===== src/rtl/fetch_decode_stage.sv =====
// rtl/fetch_decode_stage.sv - IF/ID pipeline register with branch/jump decode and next-PC select
//
// Purpose:
//   Holds the IF/ID pipeline register and decodes the latched instruction.
//   The decode resolves the delayed-branch / jump decision in D and selects
//   the next fetch PC. It also keeps free-running stall and redirect counters.
//
// Ports:
//   Clk        in   1   rising-edge clock
//   Rst        in   1   synchronous active-high reset (priority over Stall)
//   Stall      in   1   1 = freeze F and D
//   PC_F       in  32   current fetch PC
//   Instr_F    in  32   instruction word at PC_F
//   RS_D       in  32   forwarded rs value for Instr_D
//   RT_D       in  32   forwarded rt value for Instr_D
//   NPC        out 32   next fetch PC
//   PC_We      out  1   fetch-PC write enable (~Stall)
//   Instr_D    out 32   latched instruction
//   PC_D       out 32   latched PC
//   PC8_D      out 32   link value PC_D + 8
//   Link_D     out  1   Instr_D writes $31
//   Taken_D    out  1   Instr_D redirects fetch
//   Stall_cnt  out 32   stall-cycle counter
//   Redir_cnt  out 32   redirect counter

module fetch_decode_stage (
    input  logic        Clk,
    input  logic        Rst,
    input  logic        Stall,
    input  logic [31:0] PC_F,
    input  logic [31:0] Instr_F,
    input  logic [31:0] RS_D,
    input  logic [31:0] RT_D,
    output logic [31:0] NPC,
    output logic        PC_We,
    output logic [31:0] Instr_D,
    output logic [31:0] PC_D,
    output logic [31:0] PC8_D,
    output logic        Link_D,
    output logic        Taken_D,
    output logic [31:0] Stall_cnt,
    output logic [31:0] Redir_cnt
);

    localparam logic [5:0]  OP_SPECIAL = 6'b000000;
    localparam logic [5:0]  OP_REGIMM  = 6'b000001;
    localparam logic [5:0]  OP_J       = 6'b000010;
    localparam logic [5:0]  OP_JAL     = 6'b000011;
    localparam logic [5:0]  OP_BEQ     = 6'b000100;
    localparam logic [5:0]  OP_BNE     = 6'b000101;
    localparam logic [4:0]  RT_BGEZAL  = 5'b10001;
    localparam logic [5:0]  FN_JR      = 6'b001000;
    localparam logic [31:0] RESET_PC   = 32'h0000_3000;

    logic [31:0] r_instr_d;
    logic [31:0] r_pc_d;
    logic [31:0] r_stall_cnt;
    logic [31:0] r_redir_cnt;

    logic [5:0]  w_op;
    logic [4:0]  w_rt;
    logic [5:0]  w_funct;
    logic [15:0] w_imm;
    logic [25:0] w_idx;
    logic [31:0] w_br_offset;
    logic [31:0] w_br_target;
    logic [31:0] w_j_target;
    logic [31:0] w_seq_pc;
    logic [31:0] w_target;
    logic        w_taken;
    logic        w_link;

    assign w_op    = r_instr_d[31:26];
    assign w_rt    = r_instr_d[20:16];
    assign w_funct = r_instr_d[5:0];
    assign w_imm   = r_instr_d[15:0];
    assign w_idx   = r_instr_d[25:0];

    // Sign-extended word offset; the add wraps modulo 2^32 by width.
    assign w_br_offset = {{14{w_imm[15]}}, w_imm, 2'b00};
    assign w_br_target = r_pc_d + 32'd4 + w_br_offset;
    assign w_j_target  = {r_pc_d[31:28], w_idx, 2'b00};
    assign w_seq_pc    = PC_F + 32'd4;

    // Decision is recomputed every cycle, including during a stall, so the
    // value seen in the first unstalled cycle uses the freshest forwarded data.
    always_comb begin
        w_taken  = 1'b0;
        w_link   = 1'b0;
        w_target = w_br_target;
        case (w_op)
            OP_BEQ: begin
                w_taken = (RS_D == RT_D);
            end
            OP_BNE: begin
                w_taken = (RS_D != RT_D);
            end
            OP_REGIMM: begin
                if (w_rt == RT_BGEZAL) begin
                    w_taken = ~RS_D[31];
                    w_link  = 1'b1;
                end
            end
            OP_J: begin
                w_taken  = 1'b1;
                w_target = w_j_target;
            end
            OP_JAL: begin
                w_taken  = 1'b1;
                w_link   = 1'b1;
                w_target = w_j_target;
            end
            OP_SPECIAL: begin
                if (w_funct == FN_JR) begin
                    w_taken  = 1'b1;
                    w_target = RS_D;
                end
            end
            default: begin
                w_taken = 1'b0;
            end
        endcase
    end

    always_ff @(posedge Clk) begin
        if (Rst) begin
            r_instr_d   <= 32'h0000_0000;
            r_pc_d      <= RESET_PC;
            r_stall_cnt <= 32'h0000_0000;
            r_redir_cnt <= 32'h0000_0000;
        end else if (Stall) begin
            r_stall_cnt <= r_stall_cnt + 32'd1;
        end else begin
            r_instr_d <= Instr_F;
            r_pc_d    <= PC_F;
            if (w_taken) begin
                r_redir_cnt <= r_redir_cnt + 32'd1;
            end
        end
    end

    assign NPC       = w_taken ? w_target : w_seq_pc;
    assign PC_We     = ~Stall;
    assign Instr_D   = r_instr_d;
    assign PC_D      = r_pc_d;
    assign PC8_D     = r_pc_d + 32'd8;
    assign Link_D    = w_link;
    assign Taken_D   = w_taken;
    assign Stall_cnt = r_stall_cnt;
    assign Redir_cnt = r_redir_cnt;

endmodule


===== config.mk =====
export PLATFORM = asap7
export DESIGN_NAME = fetch_decode_stage
export DESIGN_NICKNAME = d
export VERILOG_FILES = /design/src/rtl/fetch_decode_stage.sv
export SDC_FILE = /design/constraint.sdc
export NUM_CORES = 1
export LEC_CHECK = 0
export BUFFER_PORTS_ARGS = -buffer_cell BUFx2_ASAP7_75t_R
export CORE_ASPECT_RATIO = 2
export CORE_MARGIN = 1.5
export CORE_UTILIZATION = 50
export CORNER = BC
export CTS_BUF_LIST = BUFx4_ASAP7_75t_R BUFx8_ASAP7_75t_R
export DETAILED_ROUTE_END_ITERATION = 6
export GPL_ROUTABILITY_DRIVEN = 0
export MAX_ROUTING_LAYER = M5
export PLACE_DENSITY = 0.8
export SYNTH_ARGS = -nofsm -noshare
export SYNTH_HDL_FRONTEND = slang
export SYNTH_SLANG_ARGS = --single-unit

===== constraint.sdc =====
# times in ps, capacitances in fF
create_clock -name Clk -period 430 [get_ports Clk]
set_clock_uncertainty 20 [all_clocks]
set_input_delay 43 -clock Clk [delete_from_list [all_inputs] [get_ports Clk]]
set_output_delay 43 -clock Clk [all_outputs]
set_load 2 [all_outputs]

## Word level (Yosys, flattened, before mapping)

Index checks and enable logic that the tools add are counted.

- Input bits: 131
- Output and inout port bits: 195
- Word-level logic and storage cells: 32
- Bits in registers: 128

- Equality and inequality tests: 9
- Bitwise gates (word level): 2
- $add $sub $neg: 6
- Reductions and logical operators: 3
- Multiplexer cells: 8

Operator list:

| kind | number |
|---|---|
| $add 32x1->32 const B | 2 |
| $add 32x3->32 const B | 2 |
| $mux 32 | 2 |
| $pmux 32 s2 | 1 |
| $add 32x32->32 | 1 |
| $add 32x4->32 const B | 1 |
| $eq 32x32->1 | 1 |
| $ne 32x32->1 | 1 |
| $eq 6x2->1 const B | 2 |
| $eq 6x3->1 const B | 2 |
| $eq 6x1->1 const B | 1 |
| $eq 6x4->1 const B | 1 |
| $logic_not 6->1 | 1 |
| $eq 5x5->1 const B | 1 |
| $pmux 1 s5 | 1 |
| $mux 1 | 3 |
| $not 1->1 | 2 |
| $pmux 1 s2 | 1 |
| $reduce_and 2->1 | 1 |
| $reduce_or 2->1 | 1 |

## Logic depth before layout (Yosys ltp)

Gate-level depths: netlist of the first run.

- Depth after elaboration: 5
- Mapped depth: 11
- Depth with buffers taken out: 9

## Worst setup path after synthesis of the first run

OpenSTA, ideal clock, no wires.

- Path type: reg-to-output
- From: reg r_pc_d[3], in the netlist PC_D[3]
- To: out PC8_D[31]
- Arrival time: 378.5 ps
- Data required time: 367.0 ps
- Cell stages (with the launch flop): 10
- Path buffers: 0
- Setup slack: -11.5 ps
- Cell sequence: DFFHQNx1 OR5x1 OR4x1 OR5x1 OR4x1 OR3x1 OR4x1 OR5x1 OR4x1 XNOR2x1

- Word-level cells in the longest chain between the ends: 1

Ends and longest elaborated chain:

| item | RTL line | source |
|---|---|---|
| from (decl) | 56 | `logic [31:0] r_pc_d;` |
| from (signal assigned) | 128 | `r_pc_d <= RESET_PC;` |
| from (signal assigned) | 135 | `r_pc_d <= PC_F;` |
| $add 32x4->32 | 146 | `assign PC8_D = r_pc_d + 32'd8;` |
| to (decl) | 38 | `output logic [31:0] PC8_D,` |

Every way passes these cells.

## Worst setup path in the final report of the first run

- From: reg r_pc_d[7], in the netlist PC_D[7]
- To: out PC8_D[31]

The elaborated chain is that of the path after synthesis.

==> results of run 1 <==
[critical path, stage by stage, from the launching register on]
cell and delay (ps):
DFFHQNx1 37, OR5x1 39, OR4x1 30, OR5x1 33
OR4x1 29, OR3x2 28, OR4x1 31, OR5x1 37
OR4x1 32, XNOR2x1 17, BUFx3 15
[through the flow]
| stage | setup slack (ps) | util (%) | hold slack (ps) | TNS (ps) |
|---|---|---|---|---|
| after floorplan | 0.3211 | - | 25.78 | 0 |
| after global placement | 19.33 | 59.11 | 27.07 | 0 |
| after detailed placement | 17.74 | 59.11 | 27.57 | 0 |
| after CTS | -16.16 | 60.99 | 2.442 | -50.45 |
| after global routing | -22.11 | 61.16 | 1.977 | -90.39 |
| final | -12.73 | 61.16 | 4.380 | -38.57 |
[cells by family (layout without fill, tap and decap cells)]
group           after synthesis  after routing  synth area share [%]
flops                       128            128                 24.13
buf+inv                     233            546                 8.285
xor+xnor                    168            168                 17.44
fa+ha+maj                     3              3                0.3016
compound gates              280            280                 21.73
simple gates                472            472                 28.12
[registers in the layout, summed over array words and instances (netlist names)]
register	cells
PC_D	32
Instr_D	32
Redir_cnt	32
Stall_cnt	32
[layer usage]
layer	track usage (%)	wire [um]	share of wire, %	vias up
M7	-	0	0	-
M5	5.069	259	5.3	0
M4	6.519	683	14	184
M3	28.13	2407	49	1109
M1	-	-	-	5028
M2	24.94	1546	32	7170
M6	-	0	0	0
[power by group through the flow]
stage | Combinational, W | Clock, W | Sequential, W
global route | 0.000476 | 0.000446 | 0.000494
global placement | 0.000454 | 0 | 0.000506
floorplan | 0.000352 | 0 | 0.000491
detailed placement | 0.000456 | 0 | 0.000507
finish | 0.000462 | 0.000430 | 0.000493
CTS | 0.000458 | 0.000432 | 0.000493
[cell type report]
cell class / count / area, um^2 / share of cell area [%]
clock buffers: 18 / 3.149 / 1.688
clock inverters: 13 / 1.910 / 1.023
inverters: 144 / 6.313 / 3.383
multi-input cells: 923 / 104.6 / 56.06
flip-flops and latches: 128 / 37.34 / 20.01
well taps: 182 / 5.307 / 2.844
repair buffers: 371 / 27.98 / 14.99
[how the worst min path moves through the flow]
stage,from,endpoint
CTS,Rst,Stall_cnt[12]$_SDFFE_PP0P_
floorplan,Stall_cnt[2]$_SDFFE_PP0P_,Stall_cnt[2]$_SDFFE_PP0P_
finish,Rst,Stall_cnt[12]$_SDFFE_PP0P_
detailed placement,Redir_cnt[11]$_SDFFE_PP0P_,Redir_cnt[11]$_SDFFE_PP0P_
global route,Rst,Stall_cnt[12]$_SDFFE_PP0P_
global placement,Stall_cnt[2]$_SDFFE_PP0P_,Stall_cnt[2]$_SDFFE_PP0P_
[Yosys cell counts, types with 2 or more instances]
| cell type | count | share of area, % |
|---|---|---|
| AND2x2 | 54 | 3.1 |
| AND3x1 | 60 | 3.4 |
| AND4x1 | 32 | 2.1 |
| AND5x1 | 13 | 0.98 |
| AO211x2 | 6 | 0.90 |
| AO21x1 | 46 | 2.6 |
| AO221x1 | 16 | 1.5 |
| AO222x2 | 6 | 0.68 |
| AO22x1 | 16 | 1.4 |
| AO31x2 | 2 | 0.30 |
| AO32x1 | 3 | 0.23 |
| AOI211x1 | 7 | 0.79 |
| AOI21x1 | 17 | 1.3 |
| AOI221x1 | 2 | 0.26 |
| BUFx2 | 87 | 4.1 |
| BUFx3 | 2 | 0.11 |
| DFFHQNx1 | 128 | 24 |
| INVx1 | 144 | 4.1 |
| MAJx2 | 2 | 0.17 |
| NAND2x1 | 63 | 3.6 |
| NAND3x1 | 2 | 0.21 |
| NOR2x1 | 33 | 1.9 |
| NOR3x1 | 2 | 0.21 |
| OA211x2 | 69 | 5.2 |
| OA21x2 | 46 | 3.0 |
| OA22x2 | 9 | 0.85 |
| OAI21x1 | 33 | 2.5 |
| OR2x2 | 105 | 5.9 |
| OR3x1 | 53 | 3.0 |
| OR4x1 | 37 | 2.4 |
| OR5x1 | 18 | 1.4 |
| XNOR2x1 | 2 | 0.23 |
| XNOR2x2 | 139 | 14 |
| XOR2x2 | 27 | 2.8 |
[timing repair]
item,CTS,global route
gates resized for setup,7,5
hold buffers,1,0
gates cloned,0,0
hold endpoints to repair,6,0
setup buffers,6,6
pin swaps,10,8
endpoints found under the setup margin,7,8
==> key figures, run 1 <==
Run status
  – Status: finished, violations left
  – Failing checks: negative setup slack

Global route
  – First-pass GRT wire length: 7076 um
  – Number of global-route vias before repair: 12,540
  – Total grt overflow: 0
  – GR Util All Layers: 17.28%
  – Largest net degree at the start of global routing: 81

Pwr
  – Reg power frac: 35.6%
  – P_leak: 128.6 nW
  – Internal Pwr Total: 0.0009244 W
  – Clock power frac: 31.1%
  – Worst VDD drop: 0.002634 V
  – Total Power: 0.001385 W
  – PwrDens: 7423 nW/um^2
  – Switching Power: 0.0004608 W
  – Sw frac: 33.26%
  – Logic gate share of total power: 33.4%

Hold path
  – Class of the worst hold path: in -> reg
  – Hold path cells: 3

Die
  – Num ports: 326
  – Core Region: 305.2 um^2
  – Num rows: 91
  – Die width: 15.44 um
  – Die H: 27.87 um
  – Die Area: 430.3 um^2
  – Starting density of the core: 50.69%

Placement
  – Placed Cells incl. Taps: 1,737
  – DP HPWL: 3926 um
  – IO Port Bufs: 325
  – DP Area: 180.4 um^2

Layout
  – Synth-to-Final Area Change: 20.65%
  – Total Nets Final: 1,717
  – Share of layout cells above drive strength 1: 54.60%
  – Most common cell after layout, fill and taps aside: BUFx2
  – Inserted Diodes: 0
  – Final cell count without fillers: 1,779
  – Most frequent cells in the layout: 319 x BUFx2, 143 x INVx1, 139 x XNOR2x2
  – Fill cells: 1,672
  – Fin area: 186.6 um^2

Yosys
  – Post-Syn Area: 154.7 um^2
  – Synth warn: 1
  – Sequential cell area fraction in the yosys report: 24.13%
  – Synth Instances: 1,284
  – Distinct cells, synth: 37
  – Syn nets: 1,416
  – Most used DFF post-synth: DFFHQNx1
  – Syn Area/Cell: 0.1205 um^2
  – Ys async rst share: 0%
  – Yosys reg bits: 128

Setup path
  – Critical Path Source Type: flop
  – Worst R2R Start: Stall_cnt[2]$_SDFFE_PP0P_
  – Worst endpoint data arrival time: 380 ps
  – FF-to-FF path depth: 9
  – Worst setup EP type: output port
  – Worst-path maximum fanout: 3
  – Worst Setup SP: PC_D[7]$_SDFFE_PP0N_
  – Reg2reg setup slack: 58 ps
  – R2r endpoint: Stall_cnt[31]$_SDFFE_PP0P_
  – CP endpoint: PC8_D[31]
  – Worst EP required: 367 ps
  – Setup Crit Path Kind: reg -> out

Route
  – Via Count: 13,490
  – Starting DRT DRC Count: 294
  – ANT nets after route: 0
  – WL per Instance: 2.753 um
  – Remaining routing DRC violations: 0
  – WL final: 4897 um
  – Number of vias per cell: 7.583
  – TritonRoute pass-1 iters: 4

Clocking
  – H-tree depth: 4
  – Clk buf depth: 2
  – Root buf cell: BUFx8
  – Inserted Clock Buffers: 17
  – Clock sinks: 128
  – Clk pin slew, worst setup/hold paths: 13 ps
  – CTS tree: done
  – Clock Latency Late Sink: 51 ps

STA
  – Tcrit/Tclk final: 103.0%
  – Achievable Freq: 2.259 GHz
  – Final Hold Vio Count: 0
  – Worst rel slew slack: 35.13%
  – RSZ-0062 raised after global routing: yes
  – Final setup violation count: 6
  – Min cycle time layout: 442.7 ps
  – Slew @ Worst Pin: 207.6 ps
  – Worst Slack Setup Final: -12.73 ps
  – Slew Viols, Final: 0

Run
  – Maximum capacitance violations: 0
(Power assumes the default switching activity.)
==> inputs of run 2 (changes only) <==
--- a/config.mk
+++ b/config.mk
@@ -15,6 +15,7 @@
 export GPL_ROUTABILITY_DRIVEN = 0
 export MAX_ROUTING_LAYER = M5
 export PLACE_DENSITY = 0.8
+export SETUP_SLACK_MARGIN = 10.0
 export SYNTH_ARGS = -nofsm -noshare
 export SYNTH_HDL_FRONTEND = slang
 export SYNTH_SLANG_ARGS = --single-unit
==> run 2 against run 1 <==
Net effect: the flow still finishes with violations (negative setup slack); maximum frequency fell by 2.5%; cell count barely moved; core utilization rose by 0.13 points; global-route usage fell by 0.17 points; setup slack got worse by 11 ps; register-to-register slack barely moved; die area did not move; cell area rose by 0.21%; critical path depth did not move; sequential cell count did not move; first-iteration DRC count rose by 5.8%; sequential power barely moved; largest cell class unchanged.
==> key figures, run 2 (synthesized netlist as in run 1, its figures left out) <==
Run status
  – Status: finished, violations left
  – Failing checks: negative setup slack

Setup path
  – Worst setup EP type: output port
  – Slowest stage delay, CP: 41 ps (+2 ps)
  – Worst-path maximum fanout: 4 (+1)
  – Setup Crit Path Kind: reg -> out
  – Critical Path Source Type: flop
  – Crit path top cell by count: OR4x1
  – Worst EP required: 367 ps (about the same)
  – Crit path cell chain: OR5x1 > OR4x1 > OR5x1 > OR4x1 > OR3x2 > OR4x1 > OR5x1 > OR4x1 > XNOR2x1 > BUFx3
  – Worst path slowest cell: OR5x1
  – Worst endpoint data arrival time: 391 ps (+11 ps)

Route
  – TritonRoute pass-1 iters: 4 (unchanged)
  – Remaining routing DRC violations: 0 (unchanged)
  – Wl on M2: 1476 um (-4.5%)
  – Starting DRT DRC Count: 311 (+5.8%)
  – Via Count: 13,400 (-0.70%)
  – WL M3: 2384 um (-0.96%)
  – Number of vias per cell: 7.526 (-0.76%)
  – WL per Instance: 2.712 um (-1.5%)
  – ANT nets after route: 0 (unchanged)
  – WL final: 4828 um (-1.4%)
  – M4 wire len: 699 um (+2.3%)

Die
  – Die Area: 430.3 um^2 (unchanged)
  – Die H: 27.87 um (unchanged)
  – Num rows: 91 (unchanged)
  – Starting density of the core: 50.69% (unchanged)
  – Num ports: 326 (unchanged)
  – Core Region: 305.2 um^2 (unchanged)
  – Die width: 15.44 um (unchanged)

Clocking
  – Clock sinks: 128 (unchanged)
  – Clock Latency Late Sink: 54 ps (+3 ps)
  – Clk pin slew, worst setup/hold paths: 13 ps (about the same)
  – CTS tree: done
  – Inserted Clock Buffers: 17 (unchanged)
  – Root buf cell: BUFx8
  – Clk buf depth: 2 (unchanged)
  – H-tree depth: 4 (unchanged)

Pwr
  – Total Power: 0.001375 W (-0.75%)
  – P_leak: 128.9 nW (+0.26%)
  – Worst VDD drop: 0.002639 V (+0.19%)
  – PwrDens: 7352 nW/um^2 (-0.96%)

Layout
  – Synth-to-Final Area Change: 20.91%
  – Total Nets Final: 1,717 (unchanged)
  – Inserted Diodes: 0 (unchanged)
  – Share of layout cells above drive strength 1: 55.07% (+0.47 points)
  – Most frequent cells in the layout: 319 x BUFx2, 142 x INVx1, 139 x XNOR2x2
  – Fill cells: 1,646 (-1.6%)
  – Register area: 37.40 um^2 (+0.16%)
  – Footprint of the multi-input gates: 104.7 um^2 (about the same)
  – Core Util, Final: 61.29% (+0.13 points)
  – Most common cell after layout, fill and taps aside: BUFx2

STA
  – Min cycle time layout: 453.9 ps (+11.17 ps)
  – Final setup violation count: 7 (+1)
  – Achievable Freq: 2.203 GHz (-2.5%)
  – Slew @ Worst Pin: 230.0 ps (+22.41 ps)
  – Tcrit/Tclk final: 105.6% (+2.6 points)
  – Worst rel slew slack: 28.13% (-7.0 points)
  – Slew Viols, Final: 0 (unchanged)
  – RSZ-0062 raised after global routing: yes
  – Worst Slack Setup Final: -23.90 ps (-11.17 ps)
  – Final Hold Vio Count: 0 (unchanged)

Placement
  – DP HPWL: 3917 um (-0.24%)
  – Pre-CTS setup slack: 15.12 ps (-2.619 ps)
  – IO Port Bufs: 325 (unchanged)

Run
  – Maximum capacitance violations: 0 (unchanged)

Global route
  – Total grt overflow: 0 (unchanged)
  – Largest net degree at the start of global routing: 69 (-15%)
  – Number of global-route vias before repair: 12,520 (-0.20%)
  – GR Util All Layers: 17.12% (-0.17 points)
  – First-pass GRT wire length: 7038 um (-0.54%)

Hold path
  – Class of the worst hold path: in -> reg
## run 2: changes by cell type in the layout (fill, tap and decap cells not counted), moves of 2 or more
cell,before,now
INVx3,0,2
CKINVDCx5p33,2,4
INVx6,2,0
DFFHQNx2,1,5
DFFHQNx1,127,123
## run 2: metal layers
metal  track usage, %  vias up  share of wire (%)
M2              24.00     7179                 31
M4              7.112      182                 14
M6                  -        0                  0
M7                  -        -                  0
M3              27.96     1006                 49
M5              5.013        0                5.5
M1                  -     5029                  -
## run 2: worst paths after layout
path	from	endpoint	slack (ps)	depth (start not counted)
max	PC_D[4]$_SDFFE_PP0N_	PC8_D[31]	-24	10
min	Rst	Stall_cnt[15]$_SDFFE_PP0P_	3	3
max reg2reg	Stall_cnt[2]$_SDFFE_PP0P_	Stall_cnt[31]$_SDFFE_PP0P_	57	9
min reg2reg	Redir_cnt[11]$_SDFFE_PP0P_	Redir_cnt[11]$_SDFFE_PP0P_	28	2
## run 2: worst max-delay path: cells and delay by family (launching register included)
kind / cells / cell delay [ps]
xor+xnor: 1 / 17
buf+inv: 1 / 15
flops: 1 / 38
simple gates: 8 / 266
## run 2: what timing repair did
item,4_1_cts,5_1_grt
pin swaps,11,12
setup endpoints to repair,9,13
resized for setup,15,9
gates cloned,0,0
setup buffers,6,10
hold buffers,2,0
hold endpoints to repair,6,0
## run 2: power breakdown
part | internal, W | switching (W)
registers | 0.000466 | 0.0000294
logic | 0.000248 | 0.000213
clock network | 0.000206 | 0.000212
total | 0.000920 | 0.000455
## run 2: stage by stage
step / setup TNS [ps] / cell area, um^2 / instances / hold slack [ps]
after detailed placement: 0 / 179.7 / 1730 / 27.61
after floorplan: 0 / 154.7 / 1284 / 25.78
after global routing: -147.4 / 187.0 / 1780 / 3.753
final: -103.7 / 187.0 / 1780 / 3.388
after CTS: -112.1 / 185.9 / 1770 / 2.078
after global placement: 0 / 179.7 / 1730 / 27.19
## run 2: final cells by class
cell class | count | area share [%]
inverter | 144 | 3.383
timing repair buffer | 371 | 15.02
clock inverter | 14 | 1.130
clock buffer | 18 | 1.645
sequential | 128 | 20.00
multi-input combinational | 923 | 55.98
tap | 182 | 2.838
